<file path="src/rtl/asa_riscv_defines.sv">
// Shared types for the RISC-V M-extension multiply/divide unit: op encoding,
// FSM state encoding and small op-decode helpers.
package asa_riscv_defines;

  typedef enum logic [2:0] {
    MUL    = 3'd0,
    MULH   = 3'd1,
    MULHSU = 3'd2,
    MULHU  = 3'd3,
    DIV    = 3'd4,
    DIVU   = 3'd5,
    REM    = 3'd6,
    REMU   = 3'd7
  } md_op_e;

  typedef enum logic [2:0] {
    ST_IDLE     = 3'd0,
    ST_MUL      = 3'd1,
    ST_DIV_ITER = 3'd2,
    ST_DIV_FIX  = 3'd3,
    ST_DONE     = 3'd4
  } md_state_e;

  // Wide enough to count up to the deepest multiply latency (4).
  localparam int unsigned MUL_CNT_W = 2;

  function automatic logic md_is_div(input md_op_e op);
    return op[2];
  endfunction

  function automatic logic md_is_signed_div(input md_op_e op);
    return (op == DIV) || (op == REM);
  endfunction

  function automatic logic md_is_rem(input md_op_e op);
    return op[2] && op[1];
  endfunction

endpackage

</file>
<file path="src/rtl/asa_riscv_div_iter.sv">
// Radix-2 restoring divider on unsigned magnitudes: one quotient bit per
// enabled cycle, XLEN cycles per divide; o_last flags the final iteration.
module asa_riscv_div_iter
  import asa_riscv_defines::*;
#(
  parameter int unsigned XLEN = 32
) (
  input  logic            clk,
  input  logic            rst,
  input  logic            i_start,
  input  logic            i_en,
  input  logic [XLEN-1:0] i_dividend,
  input  logic [XLEN-1:0] i_divisor,
  output logic [XLEN-1:0] o_quot,
  output logic [XLEN-1:0] o_rem,
  output logic            o_last
);

  localparam int unsigned CW = $clog2(XLEN);

  logic [CW-1:0]   r_cnt;
  logic [XLEN-1:0] r_rem;
  logic [XLEN-1:0] r_quo;
  logic [XLEN-1:0] r_div;
  logic [XLEN:0]   w_trial;
  logic [XLEN:0]   w_diff;

  // Shift the next dividend bit into the partial remainder; borrow means restore.
  assign w_trial = {r_rem, r_quo[XLEN-1]};
  assign w_diff  = w_trial - {1'b0, r_div};

  always_ff @(posedge clk) begin
    if (rst) begin
      r_cnt <= '0;
      r_rem <= '0;
      r_quo <= '0;
      r_div <= '0;
    end else if (i_start) begin
      r_cnt <= '0;
      r_rem <= '0;
      r_quo <= i_dividend;
      r_div <= i_divisor;
    end else if (i_en) begin
      r_cnt <= r_cnt + CW'(1);
      r_rem <= w_diff[XLEN] ? w_trial[XLEN-1:0] : w_diff[XLEN-1:0];
      r_quo <= {r_quo[XLEN-2:0], ~w_diff[XLEN]};
    end
  end

  assign o_quot = r_quo;
  assign o_rem  = r_rem;
  assign o_last = (r_cnt == CW'(XLEN - 1));

endmodule

</file>
<file path="src/rtl/asa_riscv_muldiv_unit.sv">
// RISC-V M-extension multiply/divide unit with valid/ready handshakes and flush.
// Define ASA_RV_DIV_EN to include the divider; otherwise divide ops return err_o (Zmmul).
module asa_riscv_muldiv_unit
  import asa_riscv_defines::*;
#(
  parameter int unsigned XLEN       = 32,
  parameter int unsigned MUL_STAGES = 2,
  parameter int unsigned TAG_W      = 5
) (
  input  logic             clk,
  input  logic             rst,
  input  logic             valid_i,
  output logic             ready_o,
  input  logic [2:0]       op_i,
  input  logic [XLEN-1:0]  operand_a_i,
  input  logic [XLEN-1:0]  operand_b_i,
  input  logic [TAG_W-1:0] tag_i,
  input  logic             flush_i,
  output logic             valid_o,
  input  logic             ready_i,
  output logic [XLEN-1:0]  result_o,
  output logic [TAG_W-1:0] tag_o,
  output logic             err_o,
  output logic             busy_o
);

  localparam int unsigned PW = 2 * XLEN;

  md_state_e             r_state;
  md_state_e             w_state_nxt;
  md_op_e                r_op;
  logic [XLEN-1:0]       r_a;
  logic [XLEN-1:0]       r_b;
  logic [TAG_W-1:0]      r_tag;
  logic [MUL_CNT_W-1:0]  r_mul_cnt;
  logic                  r_valid;
  logic [XLEN-1:0]       r_result;
  logic [TAG_W-1:0]      r_tag_out;
  logic                  r_err;

  md_op_e                w_op_in;
  logic                  w_accept;
  logic                  w_div_fast;
  logic                  w_div_last;
  logic                  w_load_out;
  logic [XLEN-1:0]       w_result_nxt;
  logic                  w_err_nxt;
  logic signed [XLEN:0]  w_mul_a;
  logic signed [XLEN:0]  w_mul_b;
  logic [PW-1:0]         w_prod;

  assign w_op_in  = md_op_e'(op_i);
  assign ready_o  = (r_state == ST_IDLE) && !flush_i;
  assign w_accept = valid_i && ready_o;
  assign busy_o   = (r_state != ST_IDLE);

  // a is signed for everything but MULHU; b only for MULH (MUL low half is sign-agnostic).
  assign w_mul_a = {(r_op != MULHU) && r_a[XLEN-1], r_a};
  assign w_mul_b = {(r_op == MULH) && r_b[XLEN-1], r_b};
  assign w_prod  = PW'(w_mul_a) * PW'(w_mul_b);

`ifdef ASA_RV_DIV_EN
  logic            w_a_neg;
  logic            w_b_neg;
  logic            w_b_zero;
  logic            w_ovf;
  logic            w_div_start;
  logic [XLEN-1:0] w_abs_a;
  logic [XLEN-1:0] w_abs_b;
  logic [XLEN-1:0] w_quo;
  logic [XLEN-1:0] w_rem;
  logic [XLEN-1:0] w_div_res;
  logic            r_neg_q;
  logic            r_neg_r;
  logic            r_zero;
  logic            r_ovf;

  assign w_a_neg     = md_is_signed_div(w_op_in) && operand_a_i[XLEN-1];
  assign w_b_neg     = md_is_signed_div(w_op_in) && operand_b_i[XLEN-1];
  assign w_abs_a     = w_a_neg ? -operand_a_i : operand_a_i;
  assign w_abs_b     = w_b_neg ? -operand_b_i : operand_b_i;
  assign w_b_zero    = (operand_b_i == '0);
  assign w_ovf       = md_is_signed_div(w_op_in) && (operand_b_i == '1)
                       && (operand_a_i == {1'b1, {(XLEN-1){1'b0}}});
  assign w_div_fast  = w_b_zero || w_ovf;
  assign w_div_start = w_accept && md_is_div(w_op_in) && !w_div_fast;

  asa_riscv_div_iter #(
    .XLEN(XLEN)
  ) u_div_iter (
    .clk        (clk),
    .rst        (rst),
    .i_start    (w_div_start),
    .i_en       (r_state == ST_DIV_ITER),
    .i_dividend (w_abs_a),
    .i_divisor  (w_abs_b),
    .o_quot     (w_quo),
    .o_rem      (w_rem),
    .o_last     (w_div_last)
  );

  // Sign and fast-path flags are decided from the raw operands at accept.
  always_ff @(posedge clk) begin
    if (rst) begin
      r_neg_q <= 1'b0;
      r_neg_r <= 1'b0;
      r_zero  <= 1'b0;
      r_ovf   <= 1'b0;
    end else if (w_accept) begin
      r_neg_q <= w_a_neg ^ w_b_neg;
      r_neg_r <= w_a_neg;
      r_zero  <= w_b_zero;
      r_ovf   <= w_ovf;
    end
  end

  always_comb begin
    w_div_res = '0;
    if (r_zero)                 w_div_res = md_is_rem(r_op) ? r_a : '1;
    else if (r_ovf)             w_div_res = md_is_rem(r_op) ? '0 : r_a;
    else if (md_is_rem(r_op))   w_div_res = r_neg_r ? -w_rem : w_rem;
    else                        w_div_res = r_neg_q ? -w_quo : w_quo;
  end
`else
  assign w_div_fast = 1'b1;
  assign w_div_last = 1'b1;
`endif

  always_ff @(posedge clk) begin
    if (rst) r_state <= ST_IDLE;
    else     r_state <= w_state_nxt;
  end

  always_comb begin
    w_state_nxt = r_state;
    case (r_state)
      ST_IDLE: begin
        if (w_accept) begin
          if (!md_is_div(w_op_in)) w_state_nxt = ST_MUL;
          else if (w_div_fast)     w_state_nxt = ST_DIV_FIX;
          else                     w_state_nxt = ST_DIV_ITER;
        end
      end
      ST_MUL:      if (r_mul_cnt == MUL_CNT_W'(MUL_STAGES - 1)) w_state_nxt = ST_DONE;
      ST_DIV_ITER: if (w_div_last) w_state_nxt = ST_DIV_FIX;
      ST_DIV_FIX:  w_state_nxt = ST_DONE;
      ST_DONE:     if (ready_i) w_state_nxt = ST_IDLE;
      default:     w_state_nxt = ST_IDLE;
    endcase
    if (flush_i) w_state_nxt = ST_IDLE;
  end

  // Result is latched only on the edge that enters DONE, so it holds afterwards.
  always_comb begin
    w_load_out   = (w_state_nxt == ST_DONE) && (r_state != ST_DONE);
    w_result_nxt = '0;
    w_err_nxt    = 1'b0;
    if (r_state == ST_MUL) begin
      w_result_nxt = (r_op == MUL) ? w_prod[XLEN-1:0] : w_prod[PW-1:XLEN];
    end else begin
`ifdef ASA_RV_DIV_EN
      w_result_nxt = w_div_res;
`else
      w_err_nxt    = 1'b1;
`endif
    end
  end

  always_ff @(posedge clk) begin
    if (rst) begin
      r_op      <= MUL;
      r_a       <= '0;
      r_b       <= '0;
      r_tag     <= '0;
      r_mul_cnt <= '0;
      r_valid   <= 1'b0;
      r_result  <= '0;
      r_tag_out <= '0;
      r_err     <= 1'b0;
    end else begin
      if (w_accept) begin
        r_op  <= w_op_in;
        r_a   <= operand_a_i;
        r_b   <= operand_b_i;
        r_tag <= tag_i;
      end
      r_mul_cnt <= (r_state == ST_MUL) ? r_mul_cnt + MUL_CNT_W'(1) : '0;
      r_valid   <= (w_state_nxt == ST_DONE);
      if (w_load_out) begin
        r_result  <= w_result_nxt;
        r_tag_out <= r_tag;
        r_err     <= w_err_nxt;
      end
    end
  end

  assign valid_o  = r_valid;
  assign result_o = r_result;
  assign tag_o    = r_tag_out;
  assign err_o    = r_err;

endmodule

</file>
<file path="config.mk">
export PLATFORM = asap7
export DESIGN_NAME = asa_riscv_muldiv_unit
export DESIGN_NICKNAME = d
export VERILOG_FILES = /design/src/rtl/asa_riscv_defines.sv /design/src/rtl/asa_riscv_div_iter.sv /design/src/rtl/asa_riscv_muldiv_unit.sv
export SDC_FILE = /design/constraint.sdc
export NUM_CORES = 2
export LEC_CHECK = 0
export ABC_AREA = 1
export BUFFER_PORTS_ARGS = -buffer_cell BUFx2_ASAP7_75t_R
export CORE_MARGIN = 1.2
export CORE_UTILIZATION = 45
export CORNER = BC
export CTS_BUF_LIST = BUFx8_ASAP7_75t_R
export CTS_CLUSTER_DIAMETER = 40
export DETAILED_ROUTE_END_ITERATION = 12
export PLACE_DENSITY = 0.61
export SLEW_MARGIN = 30
export SYNTH_ARGS = -nofsm -noshare
export SYNTH_HDL_FRONTEND = slang
export SYNTH_SLANG_ARGS = --single-unit
export TNS_END_PERCENT = 50
</file>
<file path="constraint.sdc">
# times in ps, capacitances in fF
create_clock -name clk -period 840 [get_ports clk]
set_input_delay 0 -clock clk [delete_from_list [all_inputs] [get_ports clk]]
set_output_delay 0 -clock clk [all_outputs]
set_load 3 [all_outputs]
</file>
-- Yosys cells after proc, flatten, opt, wreduce, memory -nomap -nowiden
Cells that the tools add are included.
- register bits after elaboration: 116
- logic and storage cells: 41
- input port bits: 77
- mux-type cells: 9
- equality and inequality tests: 9
- $add $sub $neg: 1
- multiply operators: 1
- bitwise operators: 1
- reduce and logical (&&, ||, !) cells: 10
- operators by type and width (kind ; number):
    $mul 33x33->64 ; 1
    $mux 32 ; 2
    $pmux 3 s5 ; 1
    $mux 3 ; 4
    $eq 3x1->1 const B ; 2
    $eq 3x2->1 const B ; 2
    $eq 3x3->1 const B ; 2
    $logic_not 3->1 ; 2
    $logic_and 1x1->1 ; 5
    $ne 3x2->1 const B ; 1
    $ne 3x3->1 const B ; 1
    $reduce_bool 3->1 ; 1
    $add 2x1->2 const B ; 1
    $eq 2x1->1 const B ; 1
    $mux 2 ; 1
    $reduce_or 2->1 ; 1
    $logic_not 1->1 ; 1
    $mux 1 ; 1
    $not 1->1 ; 1

-- Logic depth before layout (Yosys ltp)
- depth after elaboration: 8
- depth in mapped cells: 41
- depth with buffers taken out: 37

-- Worst setup path after synthesis
No wires, ideal clock.
- path kind: register to register
- start point: reg r_op[2]
- end point: reg r_result[31] (netlist: result_o[31])
- cell stages (with the launch flop): 34
- path buffers: 2
- period minus slack after synthesis: 811.6 ps
- data arrival time: 800.0 ps
- path slack: 28.4 ps
- cell sequence: DFFHQNx1 > INVx2 > NOR2x2 > NAND2x2 > BUFx2 > BUFx2 > AND2x2 > INVx1 > FAx1 > AND2x2 > INVx1 > NAND2x1 > AO21x1 > AND2x2 > AO22x1 > INVx1 > FAx1 > FAx1 > FAx1 > INVx1 > FAx1 > FAx1 > XOR2x2 > AND2x2 > AND2x2 > AND2x2 > INVx1 > OA211x2 > OAI21x1 > INVx1 > OAI21x1 > OAI21x1 > NAND2x1 > AOI21x1
- cells in the longest elaborated chain, start to end: 5
- ends and longest elaborated chain (item ; RTL line ; RTL):
    from (decl) ; asa_riscv_muldiv_unit.sv:31 ; md_op_e r_op;
    from (signal assigned) ; asa_riscv_muldiv_unit.sv:182 ; r_op <= w_op_in;
    $ne 3x2->1 / $eq 3x1->1 (equally long branches) ; asa_riscv_muldiv_unit.sv:58, asa_riscv_muldiv_unit.sv:59 ;
    $logic_and 1x1->1 (on tied branches) ; asa_riscv_muldiv_unit.sv:58, asa_riscv_muldiv_unit.sv:59 ;
    $mul 33x33->64 ; asa_riscv_muldiv_unit.sv:60 ; assign w_prod = PW'(w_mul_a) * PW'(w_mul_b);
    $mux 32 * ; asa_riscv_muldiv_unit.sv:159 ; w_result_nxt = (r_op == MUL) ? w_prod[XLEN-1:0] : w_prod[PW-1:XLEN];
    $mux 32 * ; asa_riscv_muldiv_unit.sv:158 ; if (r_state == ST_MUL) begin
    to (signal assigned) ; asa_riscv_muldiv_unit.sv:190 ; r_result <= w_result_nxt;
    to (decl) ; asa_riscv_muldiv_unit.sv:37 ; logic [XLEN-1:0] r_result;
Every way passes the cells marked *; elsewhere a longest branch is shown, timed or not.
A chain may end at the register's enable or synchronous reset.

-- Worst setup path after layout
Same ends and word-level chain as after synthesis.

==> summary.md <==
| Metric | Value |
|---|---|
| Status | completed |
| Max FO, Critical Path | 7 |
| Clock skew | 6.36 ps |
| Syn_nets | 7171 |
| N_diodes | 0 |
| Sequential-to-total area share from yosys stat | 5.44% |
| Hold_sp | operand_b_i[8] |
| Register area | 33.6 um2 |
| DRC | 0 |
| Hold Fails Final Rpt | 0 |
| Num CTS Buffers | 17 |
| Max stage delay cell, worst path | FAx1 |
| Synth unique cells | 40 |
| Vias in the first global route | 43400 |
| Total gr overflow | 0 |
| Max-Cap Viols | 0 |
| DRT iter0 DRCs | 1093 |
| Worst-Margin Slew | 217 ps |
| Post-Synthesis Cell Area | 617 um2 |
| GPL Wtd Cong | 0.617 |
| Min cycle time layout | 813 ps |
| Initial Util | 45.5% |
| TritonRoute pass-1 iters | 4 |
| Die footprint | 1550 um2 |
| Ratio of cells with drive above 1 in the final layout | 22.7% |
| Clk pin slew, worst setup/hold paths | 15 ps |
| Skew-Pair Late Insertion Delay | 58 ps |
| Tot Pwr | 2930 uW |
| Unrepaired setup endpoints after global routing | false |
| Worst vdd rail ir drop | 3250 uV |
| WS Path Type | flip-flop to flip-flop |
| DR vias | 45000 |
| R2r worst-path depth | 31 |
| Hold WC Path Type | input pin to flip-flop |
| Critical path's largest stage delay | 62 ps |
| Reg-to-Reg Start | r_op[2]$_SDFFE_PP0P_ |
| Post-detailed-route count of antenna-violating nets | 0 |
| DP Wirelength | 13.4 mm |
| Routed WL | 15.5 mm |
| Hold Path Depth | 5 |
| Die height | 39.4 um |
| Row Count | 136 |
| Avg Cell Area, Syn | 0.102 um2 |
| Mapped Cells | 6033 |
| Area Growth Syn to Fin | 8.37% |
| Die Wd | 39.4 um |
| Most common cell on crit path | FAx1 |
| Final Max Tran Viols | 0 |
| Final setup violation count | 0 |
| Setup Total Neg Slack | 0 ps |
| I/O pin count | 118 |
| Fmax | 1.23 GHz |
| Post-synth top flop | DFFHQNx1 |
| Power density cells | 4390 nW/um2 |
| Clock sink total | 115 |
| Final Cycle Share | 96.8% |
| Warnings from Yosys | 1 |
| Root buf cell | BUFx8 |
| Via density | 6.61 |
| Fillers | 7457 |
| Rel. slew slack | 32.2% |
| FF-to-FF End | result_o[31]$_SDFFE_PP0P_ |
| Total track usage | 12.3% |
| WL/cell | 2.27 um |
| Reg2Reg Setup Slack | 27 ps |
| Core ar. | 1360 um2 |
| Area of the multi-input gates | 472 um2 |
| Critical path required time | 895 ps |
| CTS tree | built |
| Hold Slack | 3.94 ps |
| Async set-or-reset flop fraction in the synthesized netlist | 0% |
| Leakage Power | 0.490 uW |
| Seq cells post-synth | 115 |
| PortBufs | 117 |
| H-tree depth | 4 |
| CP arrival | 867 ps |
| Critical Path Start Type | flip-flop |
| Global-route wire length before repair | 24.3 mm |
| Largest net degree at the start of global routing | 61 |
| Hold Crit Endpoint | r_b[8]$_SDFFE_PP0P_ |
| Nets | 7585 |
| Clock Path Buffers | 2 |
| Kind of end point of the critical path | flip-flop |
## metal layers
layer,track usage (%),wire [um],vias up
M4,3.51,2030,162
M7,0,0,-
M1,-,-,15200
M2,29.8,5350,26400
M3,25.4,7840,3183
M5,1.35,231,7
M6,0,10,0
## synthesized netlist by cell type (2+ instances only)
library cell,count,area [um2]
NOR2x1,1164,102
NAND2x2,3,0.437
NOR2x2,5,0.729
XNOR2x2,50,8.02
INVx1,2043,89.4
NAND3x1,9,1.44
OR2x2,10,0.875
AO21x1,162,14.2
AOI22x1,2,0.292
AND3x1,30,2.62
AND2x2,241,21.1
AO32x1,23,2.68
BUFx2,279,20.3
AOI211x1,4,0.700
OR3x1,2,0.175
OA211x2,32,3.73
XOR2x2,265,42.5
OAI21x1,86,10.0
OAI22x1,4,0.583
AOI21x1,93,10.8
BUFx6f,2,0.292
INVx2,7,0.408
FAx1,1061,217
MAJx2,9,1.18
OA21x2,125,12.8
NOR3x1,3,0.481
DFFHQNx1,115,33.5
AO221x1,8,1.17
NAND2x1,185,16.2
## worst max-delay path by stage
stage                                     from                        end  slack, ps  depth (start not counted)
after floorplan           r_op[2]$_SDFFE_PP0P_  result_o[31]$_SDFFE_PP0P_         28                         33
after detailed placement  r_op[0]$_SDFFE_PP0P_  result_o[30]$_SDFFE_PP0P_         -5                         33
after global placement    r_op[0]$_SDFFE_PP0P_  result_o[30]$_SDFFE_PP0P_         -2                         33
final                     r_op[2]$_SDFFE_PP0P_  result_o[31]$_SDFFE_PP0P_         27                         31
after global routing      r_op[2]$_SDFFE_PP0P_  result_o[31]$_SDFFE_PP0P_        0.8                         31
after CTS                 r_op[2]$_SDFFE_PP0P_  result_o[27]$_SDFFE_PP0P_         17                         34
## cell usage in the layout, fill, tap and decap left out, types with 6 or more instances in the layout
master,count
INVx1,2039
NOR2x1,1163
FAx1,1061
BUFx2,441
XOR2x2,265
AND2x2,240
NAND2x1,186
BUFx3,165
AO21x1,162
OA21x2,125
DFFHQNx1,113
AOI21x1,93
OAI21x1,86
BUFx6f,69
XNOR2x2,50
OA211x2,32
AND3x1,30
AO32x1,23
BUFx8,17
INVx2,11
OR2x2,10
MAJx2,9
NAND3x1,9
AO221x1,8
NOR2x2,6
## cells by family after synthesis
logic type	count (synthesis)	share of synthesized area, %
fa+ha+maj	1070	35.3
compound gates	542	9.31
simple gates	1656	23.8
buf+inv	2335	18.0
xor+xnor	315	8.19
flops	115	5.44
## worst max-delay path: cells and delay by family, from the launching register on
| kind | cells | cell delay, ps |
|---|---|---|
| AO/OA/AOI/OAI | 5 | 60 |
| XOR/XNOR | 2 | 52 |
| adder cells (fa/ha/maj) | 7 | 344 |
| buffers and inverters | 8 | 125 |
| flip-flops | 1 | 49 |
| AND/OR/NAND/NOR | 9 | 169 |
## sequential cells by signal, indices dropped and copies added (netlist names)
signal and cells:
r_b 32, r_a 32, result_o 32, r_tag 5
tag_o 5, err_o 1, r_op 3, r_state 3
r_mul_cnt 2
## layout make-up
cell class	count	area share (%)
Tap cell	341	1.49
Timing Repair Buffer	678	8.55
Sequential cell	115	5.02
Clock buffer	17	0.445
Clock inverter	15	0.353
Multi-Input combinational cell	3584	70.7
Inverter	2051	13.5
## metrics by stage
stage          cell area [um2]  setup slack [ps]  cells  utilization, %
5_1_grt                    668             0.766   6801            49.3
3_5_place_dp               637             -5.03   6420            47.0
3_3_place_gp               636             -2.22   6416            46.9
4_1_cts                    666              16.7   6777            49.1
6_report                   668              27.2   6801            49.3
2_1_floorplan              617              28.4   6033               -
## power breakdown
part / internal, uW / total [uW] / switching [uW]
registers: 219 / 254 / 34.8
clock network: 108 / 236 / 128
logic: 1020 / 2440 / 1420
total: 1350 / 2930 / 1590
## timing repair
| action | 4_1_cts | 5_1_grt |
|---|---|---|
| hold buffers | 324 | 0 |
| resized for setup | 0 | 6 |
| hold endpoints to repair | 101 | 0 |
| setup endpoints to repair | 1 | 20 |
| pin swaps | 1 | 17 |
| gates cloned | 0 | 1 |
| setup buffers | 1 | 23 |
No activity file was read; power rests on OpenSTA's default activity.
